==> src/rtl/uart_rx_fifo.sv <==
// 8N1 UART receiver (2-flop sync, mid-bit sampling) feeding a show-ahead byte FIFO; push lands 9.5 bit times after start detect.
// No backpressure on the line: a push into a full FIFO without a same-cycle pop is dropped and flagged in sticky overrun.
module uart_rx_fifo #(
  parameter int CLKS_PER_BIT = 868,
  parameter int DEPTH_LOG2   = 4
) (
  input  logic       clk,
  input  logic       rst_n,
  input  logic       rx,
  input  logic       uart_rdreq,
  output logic [7:0] uart_in,
  output logic       uart_empty,
  output logic       overrun,
  output logic       frame_err,
  input  logic       err_clr
);

  localparam int TW    = $clog2(CLKS_PER_BIT);
  localparam int PW    = DEPTH_LOG2 + 1;
  localparam int DEPTH = 1 << DEPTH_LOG2;
  localparam logic [TW-1:0] TICK_MID = TW'(CLKS_PER_BIT / 2 - 1);
  localparam logic [TW-1:0] TICK_END = TW'(CLKS_PER_BIT - 1);

  typedef enum logic [2:0] {
    IDLE      = 3'd0,
    START     = 3'd1,
    DATA      = 3'd2,
    STOP      = 3'd3,
    WAIT_IDLE = 3'd4
  } state_t;

  logic          rx_m;
  logic          rx_s;
  state_t        state;
  state_t        state_nxt;
  logic [TW-1:0] tick;
  logic [2:0]    bitcnt;
  logic [7:0]    shift;

  logic          tick_mid;
  logic          tick_end;
  logic          tick_clr;
  logic          bit_start;
  logic          shift_en;
  logic          push_req;
  logic          ferr_set;

  logic [7:0]    mem [DEPTH];
  logic [PW-1:0] wr_ptr;
  logic [PW-1:0] rd_ptr;
  logic          full;
  logic          pop;
  logic          push_ok;

  always_ff @(posedge clk or negedge rst_n) begin
    if (!rst_n) begin
      rx_m <= 1'b1;
      rx_s <= 1'b1;
    end else begin
      rx_m <= rx;
      rx_s <= rx_m;
    end
  end

  assign tick_mid = (tick == TICK_MID);
  assign tick_end = (tick == TICK_END);

  always_ff @(posedge clk or negedge rst_n) begin
    if (!rst_n) begin
      state <= IDLE;
    end else begin
      state <= state_nxt;
    end
  end

  always_comb begin
    state_nxt = state;
    case (state)
      IDLE:      if (!rx_s) state_nxt = START;
      START:     if (tick_mid) state_nxt = rx_s ? IDLE : DATA;
      DATA:      if (tick_end && bitcnt == 3'd7) state_nxt = STOP;
      STOP:      if (tick_end) state_nxt = rx_s ? IDLE : WAIT_IDLE;
      WAIT_IDLE: if (rx_s) state_nxt = IDLE;
      default:   state_nxt = IDLE;
    endcase
  end

  always_comb begin
    tick_clr  = 1'b0;
    bit_start = 1'b0;
    shift_en  = 1'b0;
    push_req  = 1'b0;
    ferr_set  = 1'b0;
    case (state)
      IDLE:      tick_clr = 1'b1;
      START: begin
        tick_clr  = tick_mid;
        bit_start = tick_mid && !rx_s;
      end
      DATA: begin
        tick_clr = tick_end;
        shift_en = tick_end;
      end
      STOP: begin
        tick_clr = tick_end;
        push_req = tick_end && rx_s;
        ferr_set = tick_end && !rx_s;
      end
      WAIT_IDLE: tick_clr = 1'b1;
      default:   tick_clr = 1'b1;
    endcase
  end

  always_ff @(posedge clk or negedge rst_n) begin
    if (!rst_n) begin
      tick   <= '0;
      bitcnt <= '0;
      shift  <= '0;
    end else begin
      tick <= tick_clr ? '0 : tick + TW'(1);
      if (bit_start) begin
        bitcnt <= '0;
      end else if (shift_en) begin
        bitcnt         <= bitcnt + 3'd1;
        shift[bitcnt]  <= rx_s;
      end
    end
  end

  // Wrap bit distinguishes full from empty when the index bits match.
  assign uart_empty = (wr_ptr == rd_ptr);
  assign full       = (wr_ptr[DEPTH_LOG2-1:0] == rd_ptr[DEPTH_LOG2-1:0]) &&
                      (wr_ptr[DEPTH_LOG2] != rd_ptr[DEPTH_LOG2]);
  assign pop        = uart_rdreq && !uart_empty;
  assign push_ok    = push_req && (!full || pop);
  assign uart_in    = mem[rd_ptr[DEPTH_LOG2-1:0]];

  // Storage is reset so the show-ahead output never exposes X.
  always_ff @(posedge clk or negedge rst_n) begin
    if (!rst_n) begin
      for (int i = 0; i < DEPTH; i++) begin
        mem[i] <= '0;
      end
      wr_ptr <= '0;
      rd_ptr <= '0;
    end else begin
      if (push_ok) begin
        mem[wr_ptr[DEPTH_LOG2-1:0]] <= shift;
        wr_ptr                      <= wr_ptr + PW'(1);
      end
      if (pop) begin
        rd_ptr <= rd_ptr + PW'(1);
      end
    end
  end

  always_ff @(posedge clk or negedge rst_n) begin
    if (!rst_n) begin
      overrun   <= 1'b0;
      frame_err <= 1'b0;
    end else if (err_clr) begin
      overrun   <= 1'b0;
      frame_err <= 1'b0;
    end else begin
      if (push_req && !push_ok) overrun <= 1'b1;
      if (ferr_set) frame_err <= 1'b1;
    end
  end

endmodule

==> config.mk <==
export PLATFORM = ihp-sg13g2
export DESIGN_NAME = uart_rx_fifo
export DESIGN_NICKNAME = d
export VERILOG_FILES = /design/src/rtl/uart_rx_fifo.sv
export SDC_FILE = /design/constraint.sdc
export NUM_CORES = 1
export LEC_CHECK = 0
export ABC_CLOCK_PERIOD_IN_PS = 1300
export BUFFER_PORTS_ARGS = -buffer_cell sg13g2_buf_2
export CAP_MARGIN = 10
export CORE_MARGIN = 30
export CORE_UTILIZATION = 56
export CTS_BUF_LIST = sg13g2_buf_8
export CTS_CLUSTER_SIZE = 7
export DETAILED_ROUTE_END_ITERATION = 10
export PLACE_DENSITY = 0.79
export SYNTH_ARGS = -nofsm -noshare
export SYNTH_HDL_FRONTEND = slang
export SYNTH_SLANG_ARGS = --single-unit
==> constraint.sdc <==
create_clock -name clk -period 1.3 [get_ports clk]
set_input_delay 0.065 -clock clk [delete_from_list [all_inputs] [get_ports clk]]
set_output_delay 0.065 -clock clk [all_outputs]
set_load 0.005 [all_outputs]
-- Word-level counts from Yosys, hierarchy flattened
Cells that the tools add are included.
- register bits: 166
- bits of input ports: 5
- output and inout port bits: 11
- word-level logic and storage cells: 104
- add/sub/neg operators: 4
- $lt $le $gt $ge: 5
- equal/unequal tests: 15
- mux-type cells: 29
- bitwise operators: 3
- reduce and logical (&&, ||, !) cells: 22
- operators by type and width (operator ; count):
    128-bit bitwise mux ; 1
    8-bit binary-select mux with 4-bit select ; 1
    8-bit demux with 4-bit select ; 1
    3-bit two-way mux ; 8
    8-bit two-way mux ; 3
    3-bit one-hot mux with 5 select lines ; 1
    10-bit by 1-bit adder with 10-bit output, second input constant ; 1
    5-bit by 1-bit adder with 5-bit output, second input constant ; 2
    10-bit == test, second input constant ; 1
    10-bit by 9-bit == test with 1-bit output, second input constant ; 1
    5-bit greater-or-equal comparator, second input constant ; 2
    1-bit logical AND ; 10
    10-bit two-way mux ; 1
    2-bit != test, second input constant ; 5
    4-bit NOT with 5-bit output ; 2
    1-bit two-way mux ; 9
    8-bit bitwise mux ; 1
    3-bit by 2-bit == test with 1-bit output, second input constant ; 2
    3-bit == test, second input constant ; 2
    2-bit nonzero test ; 3
    5-bit == test ; 1
    5-bit by 1-bit < comparator with 1-bit output, second input constant ; 1
    5-bit AND reduction ; 1
    4-bit == test ; 1
    14 further kinds ; 17

-- Longest topological paths before layout
Gate-level depths: netlist of the first run.
- depth after elaboration: 9
- depth in mapped cells: 9
- mapped depth without buffers: 5

-- Least setup slack after synthesis of the first run
No wires, ideal clock.
- kind: register -> register
- start point: reg tick[6]
- end point: reg mem[67] in the netlist's numbering
- library setup time: 0.122 ns
- arrival time: 1.230 ns
- required time: 1.178 ns
- path slack: -0.053 ns
- stages on the path, launching flop included: 10
- buffers on the path: 4
- clock period less this slack: 1.353 ns
- cells stage by stage: dfrbpq_1 > buf_8 > nand3_1 > nor4_2 > and3_1 > buf_2 > buf_8 > and4_1 > buf_4 > mux2_1
- word-level cells in the longest chain between the ends: 4
- RTL lines (item ; line ; text):
    from (decl) ; 36 ; logic [TW-1:0] tick;
    from (signal assigned) ; 120 ; tick <= tick_clr ? '0 : tick + TW'(1);
    10-bit == test ; 66 ; assign tick_end = (tick == TICK_END);
    1-bit logical AND ; 106 ; push_req = tick_end && rx_s;
    1-bit two-way mux ; 94 ; case (state)
    1-bit logical AND ; 135 ; assign push_ok = push_req && (!full || pop);
    to (signal, indexed assignment) ; 148 ; mem[wr_ptr[DEPTH_LOG2-1:0]] <= shift;
    to (decl) ; 48 ; logic [7:0] mem [DEPTH];
No other way between the ends.
A chain may end at the register's enable or synchronous reset.

-- Final worst setup path of the first run
- start point: reg tick[5]
- end point: reg mem[73] in the netlist's numbering
Same word-level chain as after synthesis.

==> results.toml, run 1 <==
[pwr]
ir_worst_vdd_mv = 7.633
p_leak_nw = 671.9
p_total_mw = 11.79
p_per_area_mw_per_mm2 = 693.1

[sta]
hold_viol_final = 0
fmax_mhz = 698.8
skew_ns = 0.01551
setup_viol = 139
tns_ns = -8.115
worst_slack_ns = -0.1311
rsz0062_at_grt = "true"
relSlewSlack = 0.8992
drv_fanout = 1
drv_slew = 0
period_needed_ns = 1.431
fin_crit_sh = 1.101
worst_slew_pin_slew_ns = 0.2527

[drt]
wl_metal3_um = 10830
route.metal4.wl_um = 722
vias = 5314
dr.pass1.iters = 4
ant_nets = 0
initialDrtViolationCount = 248
wire_per_inst_um = 36.11
via_per_inst = 7.230
drt-metal2-wl_um = 14980
wl_um = 26540
route.detailed.drc = 0

[placed_design]
hpwl_um = 17800
post-place-ws_ns = -0.08842
io_buffer_count = 15
place.gp.congestion = 0.4620
dp.cells = 663

[grt]
grt_max_degree = 17
track_usage = 0.07269
grt_pass1_vias = 5566
grt_pass1_wl_um = 40730
grt_overflow = 0
antenna_found_initial = 0

[cells_and_area]
stdcell_count = 735
fillers = 1041
final_cell_mix = "164 x dfrbpq_1, 142 x mux2_1, 88 x buf_1"
nNetsFinal = 736
num_antenna_cells = 0
synthToLayoutAreaGrowth_pct = 18.26
drive_gt1_frac = 0.2041
final_common_cell = "dfrbpq_1"

[floorplan]
core_area_mm2 = 0.02538
start_util = 0.5666
die_h_um = 220.2
tapCellCount = 0
io_pins = 16
die_area_mm2 = 0.04851
die_x_um = 220.2
row_count = 42

[clocking]
clk_latency_ns = 0.31
root_buffer = "buf_8"
cts_tree = "done"
clockBufferDepth = 3
cts_buffers = 49
cts.sinks = 166
clk_transition_reported_paths_ns = 0.03
cts_htree_levels = 5

[synth]
yosys-top-cells-area = "dfrbpq_1 57%, mux2_1 18%, mux4_1 9.3%, buf_1 1.5%, xnor2_1 1.4%"
synth_cells = 574
yosysUniqueCellTypes = 27
synth_top_area_frac = 0.5656
synth-simple-area-share = 0.07079
synth_compound_area_frac = 0.01691
synth_seq_cells = 166
avgSynthCellArea_um2 = 25.05
synth_xor_area_frac = 0.02423
synth-seq-area-share = 0.5656
ys.flop_type = "dfrbpq_1"
netlist.top_cell.by_area = "dfrbpq_1"
syn_nets = 579
yosysWarningCount = 1
syn_area_mm2 = 0.01438
synth_comb_area_leader = "multiplexers"
synth_mux_area_frac = 0.2719

[setup_path]
criticalPathCategory = "flop to flop"
crit_fanout = 8
required_ns = 1.49
path_cells = "nand3_1, nor4_2, and3_2, buf_8, nand4_1, buf_4, mux2_1"
cpPeakStageDelay_ns = 0.24
critical-path-slowest-cell = "and3_2"
crit_arrival_ns = 1.62
crit_path_start_kind = "flop"
worstSetupEndpointType = "flop"

[flow_run]
max_cap_violations = 0

[run_status]
violations = "max-fanout violations, negative setup slack"
run_status = "finished, violations left"

[worst_hold_path]
hp-class = "primary input to asynchronous set/reset pin"
## what timing repair did
action,CTS,global route
endpoints found under the hold margin,6,0
setup buffers,9,7
hold buffers,3,0
setup endpoints to repair,141,149
pin swaps,6,11
resized for setup,65,26
## synthesized netlist by cell type (13+ instances only)
library cell	n
dfrbpq_1	166
buf_1	30
nand2_1	17
nand4_1	17
xnor2_1	14
mux2_1	142
mux4_1	35
a21oi_1	16
inv_1	14
nor2_1	21
buf_2	13
## cell type report
| cell class | instances | area, um2 | share of cell area |
|---|---|---|---|
| clock buffers | 49 | 1156 | 0.06797 |
| clock inverters | 6 | 32.66 | 0.001921 |
| inverters | 14 | 78.02 | 0.004588 |
| multi-input cells | 333 | 5628 | 0.3310 |
| flip-flops and latches | 166 | 8136 | 0.4784 |
| repair buffers | 167 | 1974 | 0.1161 |
## path summary, 6_finish.rpt
| kind | slack, ns | to | cells after the start | from |
|---|---|---|---|---|
| worst max-delay path | -0.13 | mem[73] | 7 | tick[5] |
| max in group asynchronous | 0.80 | rx_s | 3 | rst_n |
| worst min register to register | 0.19 | rx_s | 0 | rx_m |
| worst min-delay path | 0.15 | mem[46] | 2 | rst_n |
| min in group clk | 0.19 | rx_s | 0 | rx_m |
| worst max register to register | -0.13 | mem[73] | 7 | tick[5] |
## critical path: cells and delay by family, from the launching register on
kind                   cells  cell delay, ns
buffers and inverters      2            0.30
flip-flops                 1            0.18
AND/OR/NAND/NOR            4            0.67
multiplexers               1            0.16
## registers in the layout, indices dropped and copies added, names as in the netlist
signal / flops
frame_err: 1
state: 3
tick: 10
rx_s: 1
rd_ptr: 5
bitcnt: 3
overrun: 1
shift: 8
rx_m: 1
mem: 128
wr_ptr: 5
## metal layers
layer | vias up | GRT usage | part of all wire
Metal5 | - | 0 | 0.00038
Metal4 | 3 | 0.0002699 | 0.027
Metal3 | 134 | 0.1076 | 0.41
Metal2 | 2605 | 0.1920 | 0.56
Metal1 | 2572 | - | -
## where the power goes
group,total (mW),internal (mW),switching (mW)
sequential,7.03,7.01,0.0238
clock,4.33,2.77,1.56
combinational,0.426,0.140,0.286
## metrics by stage
step | utilization | hold slack (ns) | area [um2]
floorplan | - | 0.1158 | 14400
global placement | 0.5936 | 0.1757 | 15060
detailed placement | 0.5936 | 0.1736 | 15060
CTS | 0.6618 | 0.1489 | 16790
global route | 0.6701 | 0.1384 | 17000
finish | 0.6701 | 0.1458 | 17000
## cell families after synthesis
family                    Yosys count
AOI/OAI and AO/OA                  26
DFF                               166
buffers and inverters              75
muxes                             177
and+or+nand+nor                   106
xor gates and xnor gates           24
No activity file was read; power rests on OpenSTA's default activity.
==> inputs of run 2 (changes only) <==
==> config.mk (replaced) <==
export PLATFORM = ihp-sg13g2
export DESIGN_NAME = uart_rx_fifo
export DESIGN_NICKNAME = d
export VERILOG_FILES = /design/src/rtl/uart_rx_fifo.sv
export SDC_FILE = /design/constraint.sdc
export NUM_CORES = 1
export LEC_CHECK = 0
export ABC_CLOCK_PERIOD_IN_PS = 1500
export BUFFER_PORTS_ARGS = -buffer_cell sg13g2_buf_2
export CAP_MARGIN = 10
export CORE_MARGIN = 30
export CORE_UTILIZATION = 63
export CTS_BUF_LIST = sg13g2_buf_8
export CTS_CLUSTER_SIZE = 7
export DETAILED_ROUTE_END_ITERATION = 10
export PLACE_DENSITY_LB_ADDON = 0.1
export SYNTH_ARGS = -nofsm -noshare
export SYNTH_HDL_FRONTEND = slang
export SYNTH_SLANG_ARGS = --single-unit
==> constraint.sdc (replaced) <==
create_clock -name clk -period 1.5 [get_ports clk]
set_input_delay 0.075 -clock clk [delete_from_list [all_inputs] [get_ports clk]]
set_output_delay 0.075 -clock clk [all_outputs]
set_load 0.005 [all_outputs]
==> results.toml, run 2 (synthesis gave the netlist of run 1 again) <==
[clocking]
clk_latency_ns = 0.31
cts.sinks = 166
cts_htree_levels = 5
clk_transition_reported_paths_ns = 0.03
cts_tree = "done"
clockBufferDepth = 3
root_buffer = "buf_8"
cts_buffers = 49

[sta]
hold_viol_final = 0
hold_slack_ns = 0.1432
fin_crit_sh = 0.9502
drv_slew = 0
setup_viol = 0
relSlewSlack = 0.8920
period_needed_ns = 1.425
worst_slew_pin_slew_ns = 0.2708
fmax_mhz = 701.6
skew_ns = 0.006181
drv_fanout = 1

[grt]
grt_pass1_wl_um = 36800
track_usage = 0.07076
antenna_found_initial = 0
use_metal4 = 0.0008772
top_usage_layer = "Metal2"
metal3_usage = 0.1134
grt_overflow = 0
grt_max_degree = 17
grt_pass1_vias = 5304
grtUsagemetal2 = 0.1753

[run_status]
violations = "max-fanout violations"
run_status = "finished, violations left"

[floorplan]
tapCellCount = 0
start_util = 0.6472
die_x_um = 211.1
die_area_mm2 = 0.04455
row_count = 39
io_pins = 16
die_h_um = 211.1
core_area_mm2 = 0.02222

[drt]
ant_nets = 0
initialDrtViolationCount = 233
wire_per_inst_um = 33.68
wl_um = 23510
route.detailed.drc = 0
via_per_inst = 7.064
dr.pass1.iters = 4
vias = 4931

[setup_path]
worst_path_dominant_cell_family = "simple AND/OR/NAND/NOR gates"
criticalPathCategory = "flop to flop"
path_cells = "nand3_1, nor4_2, and3_2, buf_1, and4_1, buf_8, mux2_1"
cp_num_buf_inv = 2
crit_fanout = 8
crit_path_start_kind = "flop"
crit_arrival_ns = 1.61
worstSetupEndpointType = "flop"
critical-path-slowest-cell = "dfrbpq_1"
required_ns = 1.68
cpPeakStageDelay_ns = 0.22

[cells_and_area]
fillers = 867
reg_top3 = "mem (128), tick (10), shift (8)"
final_cell_mix = "164 x dfrbpq_1, 142 x mux2_1, 81 x buf_1"
regMostFlops = "mem"
num_antenna_cells = 0
largest_reg_flops = 128
synthToLayoutAreaGrowth_pct = 12.97
drive_gt1_frac = 0.1490
final_common_cell = "dfrbpq_1"
stdcell_count = 698
nNetsFinal = 699

[pwr]
p_per_area_mw_per_mm2 = 623.9
seqPwrFrac = 0.603
pwr-share-comb = 0.032
p_int_mw = 8.586
ir_worst_vdd_mv = 14.32
swShare = 0.1529
p_sw_mw = 1.549
p_leak_nw = 495.6
clockPowerShare = 0.365

[placed_design]
hpwl_um = 16960
place.gp.congestion = 0.4838
io_buffer_count = 15
dp.cells = 634

[worst_hold_path]
hp-class = "primary input to asynchronous set/reset pin"

[flow_run]
max_cap_violations = 0
run 2: changes by cell type in the layout (fill, tap and decap cells not counted), moves of 3 or more:
cell and change:
nor4_1 +4, buf_16 -4, nand2_1 +3, buf_8 -15, buf_1 -7, buf_2 -13, nand2_2 -3, and4_2 -4
nor4_2 -4, and4_1 +4
run 2: power by group through the flow:
stage          Clock, mW  Combinational [mW]  Sequential, mW
2_1_floorplan          0               0.175            6.15
3_3_place_gp           0               0.304            6.16
3_5_place_dp           0               0.311            6.16
4_1_cts             3.72               0.324            6.11
5_1_grt             3.93               0.351            6.11
6_report            3.70               0.327            6.11
run 2: cell type report:
cell class | count | area [um2] | area share
clock inverters | 6 | 32.66 | 0.002011
repair buffers | 130 | 1299 | 0.07997
inverters | 14 | 76.20 | 0.004691
clock buffers | 49 | 1156 | 0.07115
multi-input cells | 333 | 5545 | 0.3413
flip-flops and latches | 166 | 8136 | 0.5008
run 2: path summary, 6_finish.rpt:
check,to,slack (ns),cells after the start,from
hold / removal,mem[88],0.14,2,rst_n
max in group asynchronous,mem[36],0.92,3,rst_n
hold reg to reg,rx_s,0.20,0,rx_m
min in group clk,rx_s,0.20,0,rx_m
setup / recovery,mem[70],0.07,7,tick[5]
setup reg to reg,mem[70],0.07,7,tick[5]
run 2: worst register-to-register path: cells and delay by family (launching register included):
kind | cells | stage delay, ns
buffers and inverters | 2 | 0.25
DFF | 1 | 0.22
muxes | 1 | 0.16
and+or+nand+nor | 4 | 0.68
run 2: per-stage QoR:
stage               setup TNS (ns)  power (mW)    util  worst slack [ns]  cell area (um2)
CTS                              0       10.15  0.7256          0.003087            16120
finish                           0       10.14  0.7311           0.07467            16240
floorplan                        0       6.327       -            0.1473            14380
global placement                 0       6.460  0.6662           0.06902            14800
global route              -0.09922       10.39  0.7311          -0.01360            16240
detailed placement               0       6.469  0.6662           0.04833            14800
run 2: per-layer routing:
layer   vias to the layer above  routed length (um)
Metal5                        -                   0
Metal4                        0                 344
Metal3                       65               10560
Metal2                     2371               12600
Metal1                     2495                   -
run 2: timing repair:
item	CTS	global route
pin swaps	0	1
cloned	0	0
endpoints found under the setup margin	8	101
endpoints found under the hold margin	5	0
resized for setup	18	15
setup buffers	0	6
hold buffers	3	0
==> inputs of run 3 (changes only) <==
--- a/config.mk
+++ b/config.mk
@@ -13,6 +13,7 @@
 export CTS_BUF_LIST = sg13g2_buf_8
 export CTS_CLUSTER_SIZE = 7
 export DETAILED_ROUTE_END_ITERATION = 10
+export HOLD_SLACK_MARGIN = 0.15
 export PLACE_DENSITY_LB_ADDON = 0.1
 export SYNTH_ARGS = -nofsm -noshare
 export SYNTH_HDL_FRONTEND = slang
==> results.toml, run 3 (synthesis gave the netlist of run 1 again) <==
[setup_path]
criticalPathCategory = "flop to flop"
cpPeakStageDelay_ns = 0.22
required_ns = 1.68
crit_fanout = 8
cp_num_buf_inv = 2
worst_path_dominant_cell_family = "simple AND/OR/NAND/NOR gates"
path_cells = "nand3_1, nor4_2, and3_2, buf_1, and4_1, buf_8, mux2_1"
rrSetupSlack_ns = 0.08
worstSetupEndpointType = "flop"
crit_path_start_kind = "flop"
critical-path-slowest-cell = "dfrbpq_1"
crit_arrival_ns = 1.60

[grt]
track_usage = 0.07076
grt_max_degree = 17
grt_pass1_wl_um = 36810
antenna_found_initial = 0
grt_pass1_vias = 5309
grt_overflow = 0

[sta]
drv_slew = 0
skew_ns = 0.006690
tns_ns = 0
hold_viol_final = 0
period_needed_ns = 1.424
fin_crit_sh = 0.9494
fmax_mhz = 702.2
drv_fanout = 1
relSlewSlack = 0.8920
worst_slew_pin_slew_ns = 0.2708
setup_viol = 0

[cells_and_area]
fillers = 867
final_util = 0.7318
largest_reg_flops = 128
synthToLayoutAreaGrowth_pct = 13.09
num_antenna_cells = 0
nNetsFinal = 700
final_common_cell = "dfrbpq_1"
reg_top3 = "mem (128), tick (10), shift (8)"
drive_gt1_frac = 0.1488
regMostFlops = "mem"
final_cell_mix = "164 x dfrbpq_1, 142 x mux2_1, 81 x buf_1"

[worst_hold_path]
hp-class = "flop to flop"

[floorplan]
start_util = 0.6472
die_area_mm2 = 0.04455
core_area_mm2 = 0.02222
row_count = 39
io_pins = 16
die_x_um = 211.1
die_h_um = 211.1
tapCellCount = 0

[clocking]
root_buffer = "buf_8"
cts_htree_levels = 5
clk_transition_reported_paths_ns = 0.03
clockBufferDepth = 3
cts_buffers = 49
cts_tree = "done"
cts.sinks = 166
clk_latency_ns = 0.31

[drt]
initialDrtViolationCount = 248
wl_um = 23490
vias = 4936
wire_per_inst_um = 33.60
ant_nets = 0
route.detailed.drc = 0
dr.pass1.iters = 4
via_per_inst = 7.062

[placed_design]
hpwl_um = 16960
place.gp.congestion = 0.4838
io_buffer_count = 15

[run_status]
violations = "max-fanout violations"
run_status = "finished, violations left"

[pwr]
p_per_area_mw_per_mm2 = 623.0
p_leak_nw = 494.8
ir_worst_vdd_mv = 14.17

[flow_run]
max_cap_violations = 0
[run 3: per-stage QoR]
step / hold WS, ns / area, um2 / worst slack, ns / total power [mW] / std cells
after CTS: 0.2034 / 16140 / 0.003087 / 10.15 / 693
after detailed placement: 0.1880 / 14800 / 0.04833 / 6.469 / 634
after global placement: 0.1865 / 14800 / 0.06902 / 6.460 / 634
after global routing: 0.2069 / 16260 / -0.01360 / 10.39 / 699
after floorplan: 0.1258 / 14380 / 0.1473 / 6.327 / 574
final: 0.2006 / 16260 / 0.07597 / 10.13 / 699
[run 3: worst paths after layout]
path,start,to,cells after the start
setup / recovery,tick[5],mem[70],7
hold / removal,rx_m,rx_s,0
setup reg to reg,tick[5],mem[70],7
hold reg to reg,rx_m,rx_s,0
max in group asynchronous,rst_n,mem[36],4
min in group asynchronous,rst_n,mem[88],3
[run 3: report_power, final]
group	internal, mW	switching, mW
logic	0.111	0.217
registers	6.08	0.0315
clock network	2.40	1.30
[run 3: cell type report]
| type | instances | area, um2 | share of cell area |
|---|---|---|---|
| timing repair buffer | 131 | 1315 | 0.08090 |
| inverter | 14 | 76.20 | 0.004686 |
| sequential | 166 | 8136 | 0.5003 |
| clock buffer | 49 | 1156 | 0.07108 |
| clock inverter | 6 | 32.66 | 0.002008 |
| multi-input combinational | 333 | 5545 | 0.3410 |
[run 3: worst reg2reg max path: stages (launching register included)]
cell and delay (ns):
dfrbpq_1 0.22, nand3_1 0.14, nor4_2 0.13, and3_2 0.20, buf_1 0.15, and4_1 0.20
buf_8 0.10, mux2_1 0.16
[run 3: repair_timing]
item,in CTS,in global routing
pin swaps,0,1
resized for setup,18,15
setup buffers,0,6
setup endpoints to repair,8,101
gates cloned,0,0
hold buffers,4,0
hold endpoints to repair,10,0
[run 3: metal layers]
layer	wire, um	share of wire	track usage
Metal5	0	0	0
Metal4	421	0.018	0.0008772
Metal3	10540	0.45	0.1134
Metal2	12530	0.53	0.1753
